Note: the PDK is modified. The flow below ran on IHP SG13G2 with a modified .lib file, in which the cells' delays, pin capacitances and power were randomly rescaled. The results are therefore not those of the original IHP SG13G2. The other PDK files (.lef, .gds, wire RC) are unchanged.

--- src/rtl/auto_test_pkg.sv ---
// Shared constants, stream-select type and expected-pattern helper for the
// DCFEB auto-test readback checker.
package auto_test_pkg;

    localparam int DATA_W_DEF = 16;
    localparam int ADDR_W_DEF = 4;
    localparam int CNT_W_DEF  = 8;

    localparam logic [15:0] DAQ_SEED_DEF = 16'h0000;
    localparam logic [15:0] TRG_SEED_DEF = 16'hA5A5;

    typedef enum logic {
        STRM_DAQ = 1'b0,
        STRM_TRG = 1'b1
    } strm_e;

    // Low DATA_W bits of {DATA_W/2{~addr}, DATA_W/2{addr}} XOR seed; bits at and
    // above data_w are forced to zero so callers can compare zero-extended data.
    function automatic logic [31:0] exp_word(input logic [31:0] addr,
                                             input logic [31:0] seed,
                                             input int          addr_w,
                                             input int          data_w);
        logic [31:0] w;
        logic [4:0]  idx;
        int          half_bits;
        w         = 32'h0000_0000;
        half_bits = (data_w / 2) * addr_w;
        for (int j = 0; j < 32; j++) begin
            if (j < data_w) begin
                if (j < half_bits) begin
                    idx  = 5'(j % addr_w);
                    w[j] = addr[idx] ^ seed[j];
                end else begin
                    idx  = 5'((j - half_bits) % addr_w);
                    w[j] = ~addr[idx] ^ seed[j];
                end
            end else begin
                w[j] = 1'b0;
            end
        end
        return w;
    endfunction

endpackage

--- src/rtl/auto_test_err_cnt.sv ---
// Saturating per-stream mismatch counter with a latch port that folds in the
// same-cycle pending increment before publishing the count.
module auto_test_err_cnt
    import auto_test_pkg::*;
#(
    parameter int CNT_W = CNT_W_DEF
) (
    input  logic             CLK,
    input  logic             RST_N,
    input  logic             clr,
    input  logic             inc,
    input  logic             latch,
    output logic [CNT_W-1:0] errs,
    output logic             latch_nz
);

    localparam logic [CNT_W-1:0] CNT_MAX = {CNT_W{1'b1}};

    logic [CNT_W-1:0] run_r;
    logic [CNT_W-1:0] sum_s;
    logic [CNT_W-1:0] errs_r;

    // Running count plus this cycle's increment, held at the ceiling.
    always_comb begin
        sum_s = run_r;
        if (inc && (run_r != CNT_MAX)) begin
            sum_s = run_r + CNT_W'(1);
        end else begin
            sum_s = run_r;
        end
    end

    // Running counter; a latch hands the total to errs_r and restarts at zero.
    always_ff @(posedge CLK or negedge RST_N) begin
        if (!RST_N) begin
            run_r <= {CNT_W{1'b0}};
        end else if (clr || latch) begin
            run_r <= {CNT_W{1'b0}};
        end else begin
            run_r <= sum_s;
        end
    end

    // Published count survives address clears; only reset or a new latch changes it.
    always_ff @(posedge CLK or negedge RST_N) begin
        if (!RST_N) begin
            errs_r <= {CNT_W{1'b0}};
        end else if (latch) begin
            errs_r <= sum_s;
        end else begin
            errs_r <= errs_r;
        end
    end

    assign errs     = errs_r;
    assign latch_nz = (sum_s != {CNT_W{1'b0}});

endmodule

--- config.mk ---
export PLATFORM = ihp-sg13g2
export DESIGN_NAME = auto_test_err_cnt
export DESIGN_NICKNAME = d
export VERILOG_FILES = /design/src/rtl/auto_test_pkg.sv /design/src/rtl/auto_test_err_cnt.sv
export SDC_FILE = /design/constraint.sdc
export NUM_CORES = 1
export LEC_CHECK = 0
export BUFFER_PORTS_ARGS = -buffer_cell sg13g2_buf_4
export CAP_MARGIN = 15
export CORE_AREA = 22 22 85 88
export CTS_CLUSTER_DIAMETER = 80
export DETAILED_ROUTE_END_ITERATION = 7
export DIE_AREA = 0 0 107 110
export GPL_TIMING_DRIVEN = 0
export LIB_FILES = /design/modified/sg13g2_stdcell_typ_1p20V_25C.lib
export SLEW_MARGIN = 0
export SYNTH_ARGS = -nofsm -noshare
export SYNTH_HDL_FRONTEND = slang
export SYNTH_SLANG_ARGS = --single-unit
export TNS_END_PERCENT = 20
--- constraint.sdc ---
create_clock -name CLK -period 1.3 [get_ports CLK]
set_input_delay 0.13 -clock CLK [delete_from_list [all_inputs] [get_ports CLK]]
set_output_delay 0.13 -clock CLK [all_outputs]
set_load 0.03 [all_outputs]
--- ihp-sg13g2_excerpts/config.mk ---
# From ihp-sg13g2/config.mk (excerpt)
# The design's config.mk overrides what is set with ?=.
export DONT_USE_CELLS += \
sg13g2_lgcp_1 \
sg13g2_sighold \
sg13g2_slgcp_1 \
sg13g2_dfrbp_2
export CORE_MARGIN ?= 17.5
export PLACE_DENSITY ?= 0.65
export MIN_ROUTING_LAYER    ?= Metal2
export MAX_ROUTING_LAYER    ?= Metal5
--- ihp-sg13g2_excerpts/tech.lef ---
# From ihp-sg13g2/lef/sg13g2_tech.lef (excerpt)
LAYER Metal2
  TYPE ROUTING ;
  DIRECTION VERTICAL ;
  PITCH 0.48 ;
  WIDTH 0.20 ;
END Metal2
LAYER Metal3
  TYPE ROUTING ;
  DIRECTION HORIZONTAL ;
  PITCH 0.42 ;
  WIDTH 0.20 ;
END Metal3
LAYER Metal4
  TYPE ROUTING ;
  DIRECTION VERTICAL ;
  PITCH 0.48 ;
  WIDTH 0.20 ;
END Metal4
LAYER Metal5
  TYPE ROUTING ;
  DIRECTION HORIZONTAL ;
  PITCH 0.42 ;
  WIDTH 0.20 ;
END Metal5
# From ihp-sg13g2/lef/sg13g2_stdcell.lef (excerpt)
SITE CoreSite
  CLASS CORE ;
  SIZE 0.48 BY 3.78 ;
END CoreSite
--- ihp-sg13g2_excerpts/setRC.tcl ---
# From ihp-sg13g2/setRC.tcl (excerpt)
# Resistance in kohm and capacitance in pF, per um of wire. Final timing uses extracted values instead.
set_layer_rc -layer Metal2 -resistance 2.53519E-03 -capacitance 1.69121E-04
set_layer_rc -layer Metal3 -resistance 1.54329E-03 -capacitance 1.82832E-04
set_layer_rc -layer Metal4 -resistance 6.31424E-04 -capacitance 1.66454E-04
set_layer_rc -layer Metal5 -resistance 6.84051E-04 -capacitance 8.57431E-05
set_wire_rc -signal -resistance 2.07259E-03 -capacitance 1.73072E-04
set_wire_rc -clock -resistance 2.48603E-03 -capacitance 1.44812E-04
--- ihp-sg13g2_excerpts/modified/cells.lib ---
/* modified .lib: these are not the original PDK's values */
/* Excerpt of the modified library that the flow read. It holds, for a selection of cell families,
   the type with the most instances after synthesis (run 1). It also covers part of the worst setup
   path after layout (run 1). Some of that path's arcs have their delay table, with only the index
   points near the path's slews and loads. Further tables are examples, with their first few index
   points only. Other cells, attributes and tables are omitted. */
/* /design/modified/sg13g2_stdcell_typ_1p20V_25C.lib (modified) */
library (sg13g2_stdcell_typ_1p20V_25C) {
  delay_model : table_lookup;
  capacitive_load_unit (1,pf);
  leakage_power_unit : "1pW";
  time_unit : "1ns";
  voltage_unit : "1V";
  nom_voltage : 1.2;
  power_lut_template (POWER_7x7ds1) {
    variable_1 : input_transition_time;
    variable_2 : total_output_net_capacitance;
  }
  lu_table_template (TIMING_DELAY_7x7ds1) {
    variable_1 : input_net_transition;
    variable_2 : total_output_net_capacitance;
  }
  power_lut_template (passive_POWER_7x1ds1) {
    variable_1 : input_transition_time;
  }
  cell (sg13g2_a21oi_2) {
    area : 14.5152;
    cell_leakage_power : 153.394;
    pin (Y) {
      direction : "output";
      function : "!((A1*A2)+B1)";
      max_capacitance : 0.6;
      timing () {
        related_pin : "A1";
        timing_sense : negative_unate;
        timing_type : combinational;
        cell_rise (TIMING_DELAY_7x7ds1) {
          index_1 ("0.0186, 0.0966, 0.174");
          index_2 ("0.001, 0.0468, 0.078");
          values ( \
            "0.0461043, 0.192802, 0.290522", \
            "0.0726817, 0.227764, 0.325982", \
            "0.0866588, 0.257063, 0.356516" \
          );
        }
      }
    }
    pin (A1) {
      direction : "input";
      capacitance : 0.006685;
    }
    pin (A2) {
      direction : "input";
      capacitance : 0.00699232;
    }
    pin (B1) {
      direction : "input";
      capacitance : 0.00648613;
    }
  }
  cell (sg13g2_and2_1) {
    area : 9.072;
    pin (X) {
      direction : "output";
      function : "(A*B)";
      max_capacitance : 0.3;
      timing () {
        related_pin : "B";
        timing_sense : positive_unate;
        timing_type : combinational;
        cell_rise (TIMING_DELAY_7x7ds1) {
          index_1 ("0.0186, 0.0966, 0.174");
          index_2 ("0.001, 0.0234");
          values ( \
            "0.0786595, 0.155075", \
            "0.112978, 0.19027", \
            "0.136375, 0.214996" \
          );
        }
      }
    }
    pin (A) {
      direction : "input";
      capacitance : 0.00279682;
    }
    pin (B) {
      direction : "input";
      capacitance : 0.00278973;
    }
  }
  cell (sg13g2_and4_1) {
    area : 14.5152;
    cell_leakage_power : 116.97;
    pin (X) {
      direction : "output";
      function : "(A*B*C*D)";
      max_capacitance : 0.3;
      timing () {
        related_pin : "D";
        timing_sense : positive_unate;
        timing_type : combinational;
        cell_rise (TIMING_DELAY_7x7ds1) {
          index_1 ("0.0186, 0.0966, 0.174");
          index_2 ("0.001, 0.0234");
          values ( \
            "0.155033, 0.246992", \
            "0.186057, 0.278441", \
            "0.208843, 0.302388" \
          );
        }
      }
    }
    pin (A) {
      direction : "input";
      capacitance : 0.00260675;
    }
    pin (B) {
      direction : "input";
      capacitance : 0.00274537;
    }
    pin (C) {
      direction : "input";
      capacitance : 0.00274031;
    }
    pin (D) {
      direction : "input";
      capacitance : 0.00274907;
    }
  }
  cell (sg13g2_buf_1) {
    area : 7.2576;
    cell_leakage_power : 81.6346;
    pin (X) {
      direction : "output";
      function : "A";
      max_capacitance : 0.3;
    }
    pin (A) {
      direction : "input";
      capacitance : 0.00199178;
    }
  }
  cell (sg13g2_buf_16) {
    area : 45.36;
    pin (X) {
      direction : "output";
      function : "A";
      max_capacitance : 4.8;
      timing () {
        related_pin : "A";
        timing_sense : positive_unate;
        timing_type : combinational;
        cell_rise (TIMING_DELAY_7x7ds1) {
          index_1 ("0.0186, 0.0966");
          index_2 ("0.001, 0.3744");
          values ( \
            "0.0363802, 0.0844623", \
            "0.0608465, 0.109704" \
          );
        }
      }
    }
    pin (A) {
      direction : "input";
      capacitance : 0.0150039;
    }
  }
  cell (sg13g2_dfrbpq_1) {
    area : 48.9888;
    cell_leakage_power : 347.151;
    pin (Q) {
      direction : "output";
      function : "IQ";
      max_capacitance : 0.3;
      timing () {
        related_pin : "CLK";
        timing_sense : non_unate;
        timing_type : rising_edge;
        cell_rise (TIMING_DELAY_7x7ds1) {
          index_1 ("0.0186, 0.0966, 0.174");
          index_2 ("0.001, 0.0234");
          values ( \
            "0.101603, 0.144011", \
            "0.126024, 0.168806", \
            "0.142709, 0.185413" \
          );
        }
      }
    }
    pin (CLK) {
      direction : "input";
      capacitance : 0.00326822;
      internal_power () {
        rise_power (passive_POWER_7x1ds1) {
          index_1 ("0.0186, 0.0966, 0.174");
          values ( \
            "0.0166807, 0.0160974, 0.0161372" \
          );
        }
      }
    }
    pin (D) {
      direction : "input";
      capacitance : 0.00167515;
    }
    pin (RESET_B) {
      direction : "input";
      capacitance : 0.00600226;
    }
    ff (IQ,IQN) {
      clear : "RESET_B'";
      clocked_on : "CLK";
      next_state : "D";
    }
  }
  cell (sg13g2_inv_1) {
    area : 5.4432;
    cell_leakage_power : 63.6332;
    pin (Y) {
      direction : "output";
      function : "!(A)";
      max_capacitance : 0.3;
      timing () {
        related_pin : "A";
        timing_sense : negative_unate;
        timing_type : combinational;
        cell_rise (TIMING_DELAY_7x7ds1) {
          index_1 ("0.0186, 0.0966");
          index_2 ("0.001, 0.0234, 0.039");
          values ( \
            "0.0197421, 0.081501, 0.123012", \
            "0.0382401, 0.122284, 0.165448" \
          );
        }
      }
    }
    pin (A) {
      direction : "input";
      capacitance : 0.00252336;
    }
  }
  cell (sg13g2_mux2_1) {
    area : 18.144;
    cell_leakage_power : 199.535;
    pin (X) {
      direction : "output";
      function : "(!S*A0)+(S*A1)";
      max_capacitance : 0.3;
      timing () {
        related_pin : "A0";
        timing_sense : positive_unate;
        timing_type : combinational;
        cell_rise (TIMING_DELAY_7x7ds1) {
          index_1 ("0.0186, 0.0966, 0.174");
          index_2 ("0.001, 0.0234");
          values ( \
            "0.06221, 0.117818", \
            "0.0901744, 0.146045", \
            "0.109204, 0.165778" \
          );
        }
      }
      internal_power () {
        related_pin : "S";
        rise_power (POWER_7x7ds1) {
          index_1 ("0.0186, 0.0966");
          index_2 ("0.001, 0.0234");
          values ( \
            "0.00835063, 0.00870078", \
            "0.0082666, 0.00859899" \
          );
        }
      }
    }
    pin (A0) {
      direction : "input";
      capacitance : 0.00325324;
    }
    pin (A1) {
      direction : "input";
      capacitance : 0.00337499;
    }
    pin (S) {
      direction : "input";
      capacitance : 0.00590886;
    }
  }
  cell (sg13g2_nand2b_1) {
    area : 9.072;
    pin (Y) {
      direction : "output";
      function : "!(!A_N*B)";
      max_capacitance : 0.3;
      timing () {
        related_pin : "A_N";
        timing_sense : positive_unate;
        timing_type : combinational;
        cell_rise (TIMING_DELAY_7x7ds1) {
          index_1 ("0.0186, 0.0966");
          index_2 ("0.001, 0.0234");
          values ( \
            "0.0500063, 0.11286", \
            "0.0820235, 0.145426" \
          );
        }
      }
    }
    pin (A_N) {
      direction : "input";
      capacitance : 0.00230945;
    }
    pin (B) {
      direction : "input";
      capacitance : 0.00311613;
    }
  }
  cell (sg13g2_nand3_1) {
    area : 9.072;
    cell_leakage_power : 87.1848;
    pin (Y) {
      direction : "output";
      function : "!(A*B*C)";
      max_capacitance : 0.3;
      timing () {
        related_pin : "C";
        timing_sense : negative_unate;
        timing_type : combinational;
        cell_fall (TIMING_DELAY_7x7ds1) {
          index_1 ("0.0186, 0.0966");
          index_2 ("0.001, 0.0234");
          values ( \
            "0.0548651, 0.184812", \
            "0.0795772, 0.214812" \
          );
        }
      }
    }
    pin (A) {
      direction : "input";
      capacitance : 0.00296616;
    }
    pin (B) {
      direction : "input";
      capacitance : 0.00309977;
    }
    pin (C) {
      direction : "input";
      capacitance : 0.00306855;
    }
  }
  cell (sg13g2_nor2_1) {
    area : 7.2576;
    cell_leakage_power : 45.6079;
    pin (Y) {
      direction : "output";
      function : "!(A+B)";
      max_capacitance : 0.3;
      timing () {
        related_pin : "A";
        timing_sense : negative_unate;
        timing_type : combinational;
        cell_rise (TIMING_DELAY_7x7ds1) {
          index_1 ("0.0186, 0.0966, 0.174");
          index_2 ("0.001, 0.0234");
          values ( \
            "0.0453037, 0.18675", \
            "0.0708594, 0.220363", \
            "0.0847454, 0.249692" \
          );
        }
      }
      internal_power () {
        related_pin : "B";
        rise_power (POWER_7x7ds1) {
          index_1 ("0.0186, 0.0966");
          index_2 ("0.001, 0.0234, 0.039");
          values ( \
            "0.0025335, 0.00300736, 0.0030102", \
            "0.00243888, 0.00272008, 0.00276036" \
          );
        }
      }
    }
    pin (A) {
      direction : "input";
      capacitance : 0.00291905;
    }
    pin (B) {
      direction : "input";
      capacitance : 0.0028023;
    }
  }
  cell (sg13g2_o21ai_1) {
    area : 9.072;
    cell_leakage_power : 88.648;
    pin (Y) {
      direction : "output";
      function : "!((A1+A2)*B1)";
      max_capacitance : 0.3;
      timing () {
        related_pin : "A1";
        timing_sense : negative_unate;
        timing_type : combinational;
        cell_rise (TIMING_DELAY_7x7ds1) {
          index_1 ("0.0186, 0.0966, 0.174");
          index_2 ("0.001, 0.0234");
          values ( \
            "0.043447, 0.145358", \
            "0.0619764, 0.166421", \
            "0.0740246, 0.184447" \
          );
        }
      }
    }
    pin (A1) {
      direction : "input";
      capacitance : 0.00394471;
    }
    pin (A2) {
      direction : "input";
      capacitance : 0.0039085;
    }
    pin (B1) {
      direction : "input";
      capacitance : 0.00375527;
    }
  }
  cell (sg13g2_or2_1) {
    area : 9.072;
    cell_leakage_power : 106.852;
    pin (X) {
      direction : "output";
      function : "(A+B)";
      max_capacitance : 0.3;
      timing () {
        related_pin : "A";
        timing_sense : positive_unate;
        timing_type : combinational;
        cell_rise (TIMING_DELAY_7x7ds1) {
          index_1 ("0.0186, 0.0966");
          index_2 ("0.001, 0.0234");
          values ( \
            "0.0366384, 0.0795216", \
            "0.0607948, 0.104018" \
          );
        }
      }
    }
    pin (A) {
      direction : "input";
      capacitance : 0.00264156;
    }
    pin (B) {
      direction : "input";
      capacitance : 0.00245792;
    }
  }
  cell (sg13g2_xnor2_1) {
    area : 14.5152;
    cell_leakage_power : 140.232;
    pin (Y) {
      direction : "output";
      function : "!(A^B)";
      max_capacitance : 0.3;
      timing () {
        related_pin : "A";
        timing_sense : non_unate;
        timing_type : combinational;
        cell_rise (TIMING_DELAY_7x7ds1) {
          index_1 ("0.0186, 0.0966, 0.174");
          index_2 ("0.001, 0.0234");
          values ( \
            "0.0440608, 0.150996", \
            "0.0663696, 0.177052", \
            "0.0802282, 0.199557" \
          );
        }
      }
    }
    pin (A) {
      direction : "input";
      capacitance : 0.00567801;
    }
    pin (B) {
      direction : "input";
      capacitance : 0.00513919;
    }
  }
}
(results with the modified .lib)
Word-level counts from Yosys, hierarchy flattened --
Index checks and enable logic that the tools add are counted.
Cells by class: $add $sub $neg 1, reductions and logical operators 3, equality and inequality tests 1, multiplexer cells 2
Operators by type and width (count):
- $mux 8 | 2
- $add 8x1->8 const B | 1
- $ne 8x8->1 const B | 1
- $reduce_bool 8->1 | 1
- $logic_and 1x1->1 | 1
- $logic_or 1x1->1 | 1
Word-level totals: register bits after elaboration 16

Logic depth before layout (Yosys ltp) --
Gate-level depths: netlist (run 1).
depth in word-level cells 4, mapped depth 5

Worst setup path after synthesis (run 1) --
OpenSTA, ideal clock, no wires.
path kind flip-flop to output port, start point register run_r[0], end point output port latch_nz, required time 1.170 ns, slack 0.387 ns, cell stages (with the launch flop) 6, arrival time 0.783 ns, cells stage by stage dfrbpq_1 -> buf_16 -> and4_1 -> and2_1 -> nand2b_1 -> nand3_1
Between the ends: word-level cells in the longest chain between the ends 4
RTL lines:
- from (decl) | RTL line auto_test_err_cnt.sv:19 | logic [CNT_W-1:0] run_r;
- from (signal assigned) | RTL line auto_test_err_cnt.sv:36 | run_r <= {CNT_W{1'b0}};
- from (signal assigned) | RTL line auto_test_err_cnt.sv:38 | run_r <= {CNT_W{1'b0}};
- from (signal assigned) | RTL line auto_test_err_cnt.sv:40 | run_r <= sum_s;
- branches (longest 2 deep; another with $add 8x1->8)
- $mux 8 (*) | RTL line auto_test_err_cnt.sv:26 | if (inc && (run_r != CNT_MAX)) begin
- $reduce_bool 8->1 (*) | RTL line auto_test_err_cnt.sv:56 | assign latch_nz = (sum_s != {CNT_W{1'b0}});
- to (decl) | RTL line auto_test_err_cnt.sv:14 | output logic latch_nz
Every way passes the cells marked *.

Worst setup path in the final report (run 1) --
Ends and elaborated chain as after synthesis.

The excerpt's cells in the synthesized netlist (run 1) --
Cells by type:
- dfrbpq_1 | count 16, area 783.8 um2
- nor2_1 | count 7, area 50.8 um2
- nand3_1 | count 5, area 45.4 um2
- o21ai_1 | count 4, area 36.3 um2
- mux2_1 | count 3, area 54.4 um2
- a21oi_2 | count 3, area 43.5 um2
- nand2b_1 | count 3, area 27.2 um2
- and4_1 | count 2, area 29.0 um2
- buf_1 | count 2, area 14.5 um2
- inv_1 | count 2, area 10.9 um2
- buf_16 | count 1, area 45.4 um2
- xnor2_1 | count 1, area 14.5 um2
- and2_1 | count 1, area 9.1 um2
- or2_1 | count 1, area 9.1 um2
- other types (10) | count 23, area 232.2 um2
- total | count 74, area 1406.2 um2

Slew, load and delay along the final worst setup path (run 1) --
Extracted parasitics: loads include the wires, and delays are computed at the effective capacitance, not at the whole load.
Start of the path: path kind flip-flop to output port, clock arrival at the launching flip-flop 0.1125 ns
Arcs:
- dfrbpq_1 | arc CLK to Q, edges rise to rise, input wire delay 0.0000 ns, input slew 0.0316 ns, load capacitance 0.0157 pF, cell delay 0.1334 ns
- buf_16 | arc A to X, edges rise to rise, input wire delay 0.0001 ns, input slew 0.0467 ns, load capacitance 0.0324 pF, cell delay 0.0492 ns
- and4_1 | arc D to X, edges rise to rise, input wire delay 0.0004 ns, input slew 0.0150 ns, load capacitance 0.0110 pF, cell delay 0.1947 ns
- and2_1 | arc B to X, edges rise to rise, input wire delay 0.0000 ns, input slew 0.0751 ns, load capacitance 0.0117 pF, cell delay 0.1402 ns
- nand2b_1 | arc A_N to Y, edges rise to rise, input wire delay 0.0001 ns, input slew 0.0658 ns, load capacitance 0.0043 pF, cell delay 0.0787 ns
- nand3_1 | arc C to Y, edges rise to fall, input wire delay 0.0000 ns, input slew 0.0305 ns, load capacitance 0.0038 pF, cell delay 0.0752 ns
- buf_4 | arc A to X, edges fall to fall, input wire delay 0.0000 ns, input slew 0.0715 ns, load capacitance 0.0336 pF, cell delay 0.0715 ns
End of the path: arrival time 0.8568 ns, required time 1.1700 ns, slack 0.3132 ns

(results with the modified .lib)
==> impl_results.md, run 1 <==
- Largest area contributor in the netlist: dfrbpq_1
- Lkg Pwr: 117 nW
- Reg-to-Reg End: run_r[4]
- Vias in the first global route: between 600 and 700
- Initial core utilization: approximately a third
- Clock Power Share: ~14%
- Share of total power in sequential cells: 81.0%
- H-tree levels: 2
- Post-synth cell types: 24
- Hold_buf cts: 0
- RSZ-0062 raised after global routing: false
- Clock-pin slew on the worst setup and hold paths: around 0.030 ns
- Final min period: 0.987 ns
- Worst R2R Path Depth: 5
- First-pass iteration count of the detailed router: 4
- Max-fanout violation count: 0
- Hold Violations, Final: 0
- DR vias/cell: around 6.0
- Clk sink count: 16
- Post-CTS sizing: 0
- GRT Max-Usage Layer: Metal2
- Metal2 usage: under 10%
- Post-Route WL: ~2200 um
- Post-CTS setup buffer count: 0
- Maximum vdd drop: between 4 and 5 mV
- DRC: 0
- Seq/Total Area, Yosys: 55.7%
- Routed Antenna Nets: 0
- Crit path launch type: flip-flop
- Clock Skews: 0.00126 ns
- GR Metal4 Demand/Resource: 0%
- Final HPWL DP: 1740 um
- Row count: 17
- Cell count of the worst hold path: 3
- Commonest non-fill, non-tap cells in the layout: dfrbpq_1 (16), buf_4 (12), nor2_1 (7)
- Largest net degree at the start of global routing: 9
- Mean Syn Cell Area: ~19 um2
- Pwr Density: between 700 and 800 nW/um2
- Worst EP arrival: 0.86 ns
- Fin util: about two fifths
- Commonest non-fill, non-tap cell in the layout: dfrbpq_1
- Sw frac: ~12%
- Setup TNS: 0 ns
- Wire per inst: 23.6 um
- CP max FO: 8
- Worst hold-check path type: in -> reg
- Status: complete, no violations
- Skew-Pair Late Insertion Delay: approximately 0.11 ns
- Number of antenna violations at the first check in global routing: 0
- Share of the synthesized area in the top cell type: between 50% and 60%
- Final setup vio count: 0
- Crit share post-route: between 70 and 80%
- Share of cells above drive strength 1: about a quarter
- CTS tree: built
- Largest cells by area after synthesis: dfrbpq_1 (56%), mux2_1 (3.9%), nor2_1 (3.6%)
- CTS Buf Count: 5
- Fill cells: between 200 and 300
- CP Capture Type: output pin
- CTS root buf: buf_2
- N_diodes: 0
- Synth warnings: 1
- Number of DRC markers in iteration 0: 55
- N_taps: 0
- GR Overflow Total: 0
- Worst setup path end: latch_nz
- First-pass GRT wire length: about 3700 um
- Sw power: roughly 0.00015 W
- Chip height: 110 um
- Pint: approximately 0.0011 W
- Netlist Area Pre-Place: 1410 um2
- Core box area: a little over 4000 um2
- FF-to-FF Start: run_r[0]
- Worst endpoint required time: ~1.2 ns
- Gpl congestion: around 0.47
- Clock Path Buffers: 2
- Via Count: roughly 560
- Layout area overhead: 17.2%
- Max frequency: a little over 1 GHz
- Max-cap check violation count: 0
- CP Class: reg -> out
- Mapped Cells: 74
- Synth Register Bits: 16
- Synth Net Count: slightly below 80
- I/O Buffers: 12
- Final Max Slew Viols: 0
- Die W: about 110 um
- Rel. slew slack: between 90% and 100%
- Critical path startpoint: run_r[0]
- R2R Setup Slk: ~0.47 ns
- Logic pwr share: under 10%
- NumNets Final: roughly 100
- IO Pins: 14
- Total GRT Usage: 3.15%
- Slew @ Worst Pin: about 0.17 ns
- Full die area: 11800 um2
- Metal3 GRT Util: between 5 and 6%
## layer usage
metal   routed length [um]  part of all wire [%]
Metal2                1130                    51
Metal3                1080                    49
Metal4                  13                  0.59
Metal5                   0                     0
## cell type report
cell class	count	area (um2)	area share, %
flip-flops and latches	16	784	47.6
inverters	2	10.9	0.661
multi-input cells	53	552	33.5
clock buffers	5	45.4	2.75
repair buffers	15	196	11.9
plain buffers	3	59.9	3.63
## through the flow
stage	worst slack (ns)	area (um2)	total power [W]	hold WS [ns]	instances
after floorplan	0.387	1410	0.00106	0.193	74
after global placement	0.411	1580	0.00109	0.193	86
after detailed placement	0.432	1600	0.00109	0.193	89
after CTS	0.300	1650	0.00127	0.177	94
after global routing	0.213	1650	0.00130	0.178	94
final	0.313	1650	0.00126	0.180	94
## how the worst min path moves through the flow
stage	endpoint	slack, ns	from
3_3_place_gp	errs[5]	0.19	errs[5]
5_1_grt	errs[0]	0.18	inc
6_report	errs[7]	0.18	latch
4_1_cts	errs[0]	0.18	inc
2_1_floorplan	errs[0]	0.19	RST_N
3_5_place_dp	errs[0]	0.19	errs[0]
## kinds of logic (layout without fill, tap and decap cells)
logic type	Yosys count	after routing	synth area share (%)
buf+inv	5	25	5.03
mux	4	4	5.29
xor+xnor	1	1	1.03
flops	16	16	55.7
simple gates	37	37	24.4
compound gates	11	11	8.52
## cell usage after synthesis
master and number:
and4_1 2, inv_1 2, or2_1 1, buf_16 1, nand2b_1 3, nand3_1 5, nand2_1 4, nor2b_1 4
nor3_1 4, mux2_1 3, nor2_1 7, and2_1 1, o21ai_1 4, and3_2 1, nor4_1 2, dfrbpq_1 16
a21oi_2 3, buf_1 2, and3_1 2, nand4_1 1, a21o_1 1, mux2_2 1, xnor2_1 1, a21oi_1 3
## sequential cells by signal, summed over array words and instances (netlist names)
name and cells:
errs 8, run_r 8
## critical path: stages (launching register included)
cell	delay (ns)
dfrbpq_1	0.13
buf_16	0.05
and4_1	0.19
and2_1	0.14
nand2b_1	0.08
nand3_1	0.08
buf_4	0.07
## power by group through the flow
| stage | Combinational [W] | Clock [W] | Sequential [W] |
|---|---|---|---|
| 2_1_floorplan | 0.0000241 | 0 | 0.00104 |
| 3_3_place_gp | 0.0000581 | 0 | 0.00103 |
| 3_5_place_dp | 0.0000600 | 0 | 0.00103 |
| 4_1_cts | 0.0000600 | 0.000187 | 0.00102 |
| 5_1_grt | 0.0000659 | 0.000208 | 0.00102 |
| 6_report | 0.0000584 | 0.000182 | 0.00102 |
No activity file was read; power rests on OpenSTA's default activity.
==> run 2: changes to the inputs <==
==> constraint.sdc (replaced) <==
create_clock -name CLK -period 0.95 [get_ports CLK]
set_input_delay 0.095 -clock CLK [delete_from_list [all_inputs] [get_ports CLK]]
set_output_delay 0.095 -clock CLK [all_outputs]
set_load 0.03 [all_outputs]
(results with the modified .lib)
==> run 2 against run 1 <==
- register-to-register slack worse by 0.37 ns
- non-clock buffer count rose by 5
- sequential share of layout area grew 0.51 points
- worst setup slack worse by 0.27 ns
- largest power group unchanged
- critical path type unchanged
- critical path depth down 1
- core utilization increased by 0.31 points
- final cell count rose by 5.3%
- first-iteration DRC count up 44%
- sequential power increased by 37%
==> impl_results.md, run 2 (same netlist as run 1, synthesis figures left out) <==
- Die W: 107 um
- Clock Power Share: between 10% and 20%
- Vias in the first global route: between 600 and 700
- Via Count: 584
- Total chip power: 0.00173 W
- Rel. slew slack: approximately 93%
- CTS root buf: buf_2
- Core box area: between 4000 and 5000 um2
- Number of DRC markers in iteration 0: 79
- Chip height: roughly 110 um
- Commonest non-fill, non-tap cells in the layout: buf_4 (12), buf_1 (11), dfrbpq_1 (8), dfrbpq_2 (8), nor2_1 (7)
- Commonest non-fill, non-tap cell in the layout: buf_4
- CP max stage cell: and4_1
- Final min period: approximately 0.91 ns
- Slew @ Worst Pin: roughly 0.17 ns
- Total GRT Usage: 3.15%
- I/O Buffers: 12
- Clock-pin slew on the worst setup and hold paths: about 0.03 ns
- Worst endpoint required time: ~0.85 ns
- IO Pins: 14
- Initial core utilization: 34.8%
- Pwr Density: ~1000 nW/um2
- Post-Route WL: around 2400 um
- First-pass GRT wire length: approximately 3700 um
- Pint: about 0.0015 W
- Final Max Slew Viols: 0
- CP max FO: 4
- Status: complete, no violations
- Layout area overhead: 18.1%
- Share of cells above drive strength 1: between 30% and 40%
- Worst EP arrival: 0.82 ns
- Hold Violations, Final: 0
- Routed Antenna Nets: 0
- CP Class: reg -> out
- N_taps: 0
- CP Capture Type: output pin
- Crit share post-route: about 96%
- Row count: 17
- NumNets Final: 106
- Crit path launch type: flip-flop
- Skew-Pair Late Insertion Delay: around 0.11 ns
- Maximum vdd drop: 5.23 mV
- Fin util: 41.1%
- Final HPWL DP: ~1700 um
- Largest net degree at the start of global routing: 9
- Final setup vio count: 0
- Logic pwr share: approximately 4.3%
- Final worst slack: ~0.039 ns
- Clock Skews: around 0.0012 ns
- Sw power: 0.000201 W
- H-tree levels: 2
- Full die area: around 12000 um2
- CP peak stage delay: around 0.21 ns
- Max-fanout violation count: 0
- GR Overflow Total: 0
- CP cell instances: and4_1 -> and2_1 -> nand2b_1 -> nand3_1 -> buf_4
- Clk sink count: 16
- Max frequency: ~1.1 GHz
- DR vias/cell: slightly below 6
- Clock Path Buffers: 2
- N_diodes: 0
- Worst hold-check path type: in -> reg
- DRC: 0
- Gpl congestion: between 0.4 and 0.5
- Dpl ws: between 0.1 and 0.15 ns
- First-pass iteration count of the detailed router: 4
- CTS Buf Count: 5
- Max-cap check violation count: 0
- Number of antenna violations at the first check in global routing: 0
- Wire per inst: between 20 and 25 um
- Share of total power in sequential cells: 81.2%
- Lkg Pwr: 116 nW
- Sw frac: roughly an eighth
- CTS tree: built
-- run 2: power groups by stage --
stage,registers (W),logic (W),clock network [W]
floorplan,0.00142,0.0000330,0
CTS,0.00140,0.0000822,0.000255
global placement,0.00141,0.0000796,0
global route,0.00140,0.0000843,0.000285
detailed placement,0.00141,0.0000821,0
finish,0.00140,0.0000748,0.000250
-- run 2: layer usage --
metal	routed length (um)	vias to the layer above	share of wire [%]	GRT usage [%]
Metal1	-	322	-	-
Metal4	46	0	1.9	0
Metal2	1260	257	52	7.80
Metal3	1110	5	46	5.10
Metal5	0	-	0	0
-- run 2: final timing paths --
path	from	endpoint	slack [ns]	cells past startpoint
worst max-delay path	run_r[7]	latch_nz	0.04	5
worst min-delay path	inc	errs[0]	0.15	3
worst max register to register	run_r[0]	run_r[4]	0.10	5
worst min register to register	errs[0]	errs[0]	0.20	2
max in group asynchronous	RST_N	errs[7]	0.67	2
min in group asynchronous	RST_N	errs[5]	0.26	2
-- run 2: cell type report --
type | count | area, um2
plain buffers | 2 | 14.5
clock buffers | 5 | 45.4
fillers | 252 | 2380
inverters | 2 | 10.9
multi-input cells | 53 | 552
flip-flops and latches | 16 | 798
repair buffers | 21 | 240
-- run 2: critical path, delay by kind of cell, from the launching register on --
kind                   cells  cell delay [ns]
AND/OR/NAND/NOR            4             0.51
flip-flops                 1             0.13
buffers and inverters      1             0.07
-- run 2: stage by stage --
stage / hold WS [ns] / instance area [um2] / std cells / setup TNS, ns
finish: 0.146 / 1660 / 99 / 0
global route: 0.144 / 1660 / 99 / -0.0533
CTS: 0.142 / 1650 / 95 / 0
detailed placement: 0.193 / 1600 / 89 / 0
global placement: 0.193 / 1580 / 86 / 0
floorplan: 0.158 / 1410 / 74 / 0
-- run 2: timing repair --
| item | 4_1_cts | 5_1_grt |
|---|---|---|
| endpoints found under the setup margin | 1 | 1 |
| setup buffers | 1 | 5 |
| gates resized for setup | 0 | 8 |
| hold buffers | 0 | 0 |
| pin swaps | 1 | 3 |
==> run 3: changes to the inputs <==
--- a/config.mk
+++ b/config.mk
@@ -13,6 +13,7 @@
 export DIE_AREA = 0 0 107 110
 export GPL_TIMING_DRIVEN = 0
 export LIB_FILES = /design/modified/sg13g2_stdcell_typ_1p20V_25C.lib
+export SETUP_SLACK_MARGIN = 0.4
 export SLEW_MARGIN = 0
 export SYNTH_ARGS = -nofsm -noshare
 export SYNTH_HDL_FRONTEND = slang
(results with the modified .lib)
==> run 3 against run 2 <==
- core utilization grew 5.8 points
- cell area is 14% higher
- combinational power grew 18%
- final cell count rose by 21%
- sequential power is essentially flat
- sequential share of layout area down 5.9 points
- global-route usage increased by 0.41 points
- critical path depth stayed put
- critical path type unchanged
- highest routed layer unchanged
==> impl_results.md, run 3 (same netlist as run 1, synthesis figures left out) <==
- Number of antenna violations at the first check in global routing: 0
- Via Count: 684
- Total GRT Usage: 3.57%
- H-tree levels: 2
- Worst hold-check path type: in -> async
- Lkg Pwr: between 100 and 150 nW
- Slew @ Worst Pin: about 0.18 ns
- CTS Buf Count: 5
- CP cell instances: and4_1 -> and2_1 -> nand2b_1 -> nand3_1 -> buf_4
- Core box area: slightly above 4000 um2
- DR vias/cell: between 5 and 6
- Worst path buffer plus inverter count: 1
- N_diodes: 0
- Gpl congestion: roughly 0.47
- Skew-Pair Late Insertion Delay: roughly 0.12 ns
- Hold WS: 0.0938 ns
- Vias in the first global route: 653
- Routed Antenna Nets: 0
- Clock Path Buffers: 2
- Wire per inst: about 24 um
- CP Capture Type: output pin
- Rel. slew slack: just over 90%
- Share of cells above drive strength 1: between 30% and 40%
- Max frequency: 1.12 GHz
- Max-cap check violation count: 0
- IO Pins: 14
- GR Overflow Total: 0
- CP peak stage delay: 0.20 ns
- CTS tree: built
- Status: complete, no violations
- CP max stage cell: and4_1
- Clock-pin slew on the worst setup and hold paths: about 0.030 ns
- Final setup vio count: 0
- Chip height: between 100 and 150 um
- Largest net degree at the start of global routing: 9
- FF-to-FF Start: run_r[7]
- Crit share post-route: a little over nine tenths
- Commonest non-fill, non-tap cells in the layout: buf_1 (27), buf_4 (12), buf_2 (8), dfrbpq_1 (8), dfrbpq_2 (8)
- Row count: 17
- Initial core utilization: between 30% and 40%
- Cell family with most CP delay: simple AND/OR/NAND/NOR gates
- Critical path startpoint: run_r[7]
- Final HPWL DP: between 1500 and 2000 um
- CP Class: reg -> out
- Clk sink count: 16
- Die W: around 110 um
- Hold Violations, Final: 0
- RSZ-0062 raised after global routing: true
- I/O Buffers: 12
- Layout area overhead: 34.7%
- CP max FO: 5
- Max-fanout violation count: 0
- Final min period: a little under 0.9 ns
- Worst EP arrival: about 0.80 ns
- Full die area: 11800 um2
- Clock Skews: 0.00452 ns
- Post-placement cell area: between 1500 and 2000 um2
- Setup TNS: 0 ns
- Worst endpoint required time: around 0.85 ns
- DRC: 0
- Final Max Slew Viols: 0
- N_taps: 0
- Maximum vdd drop: 3.67 mV
- Pwr Density: between 900 and 1000 nW/um2
- Commonest non-fill, non-tap cell in the layout: buf_1
- Number of DRC markers in iteration 0: 43
- Hold_buf cts: 0
- Crit path launch type: flip-flop
- Final non-filler cell area: 1890 um2
- First-pass iteration count of the detailed router: 4
- CTS root buf: buf_2
- First-pass GRT wire length: around 4300 um
- NumNets Final: 124
- Post-Route WL: between 2000 and 3000 um
## run 3: cell count changes in the layout (fill, tap and decap cells not counted), sizes merged
| cell | delta |
|---|---|
| buf | +21 |
## run 3: repair_timing
| item | CTS | global route |
|---|---|---|
| endpoints found under the hold margin | 0 | 0 |
| pin swaps | 4 | 5 |
| setup buffers | 13 | 10 |
| endpoints found under the setup margin | 17 | 17 |
| gates resized for setup | 3 | 6 |
## run 3: final timing paths
kind,endpoint,slack [ns],depth (start not counted)
max,latch_nz,0.06,5
min,run_r[7],0.09,1
max reg2reg,run_r[0],0.06,9
min reg2reg,errs[0],0.20,2
max in group asynchronous,run_r[3],0.47,3
min in group CLK,errs[7],0.13,3
## run 3: stage by stage
| step | util (%) | total power [W] | setup slack (ns) | instances |
|---|---|---|---|---|
| finish | 46.9 | 0.00179 | 0.0586 | 120 |
| global route | 46.9 | 0.00183 | 0.00997 | 120 |
| CTS | 44.6 | 0.00180 | 0.0678 | 110 |
| detailed placement | 40.1 | 0.00150 | 0.148 | 89 |
| global placement | 39.5 | 0.00150 | 0.133 | 86 |
| floorplan | - | 0.00146 | 0.119 | 74 |
## run 3: power by group
group / switching (W) / internal, W / total [W]
Sequential: 0.00000485 / 0.00140 / 0.00140
Clock: 0.000168 / 0.000131 / 0.000299
Combinational: 0.0000477 / 0.0000404 / 0.0000881
Total: 0.000220 / 0.00157 / 0.00179
## run 3: routing by layer
layer	vias to the layer above	part of all wire [%]	global-route usage [%]	wire, um
Metal3	18	39	5.32	1140
Metal1	361	-	-	-
Metal4	0	4.2	0	122
Metal2	305	57	9.40	1650
Metal5	-	0	0	0
## run 3: final cells by class
class,instances,area [um2]
Buffer,3,59.9
Clock buffer,8,67.1
Fill cell,251,2150
Inverter,2,10.9
Multi-Input combinational cell,53,573
Sequential cell,16,798
Timing Repair Buffer,38,385
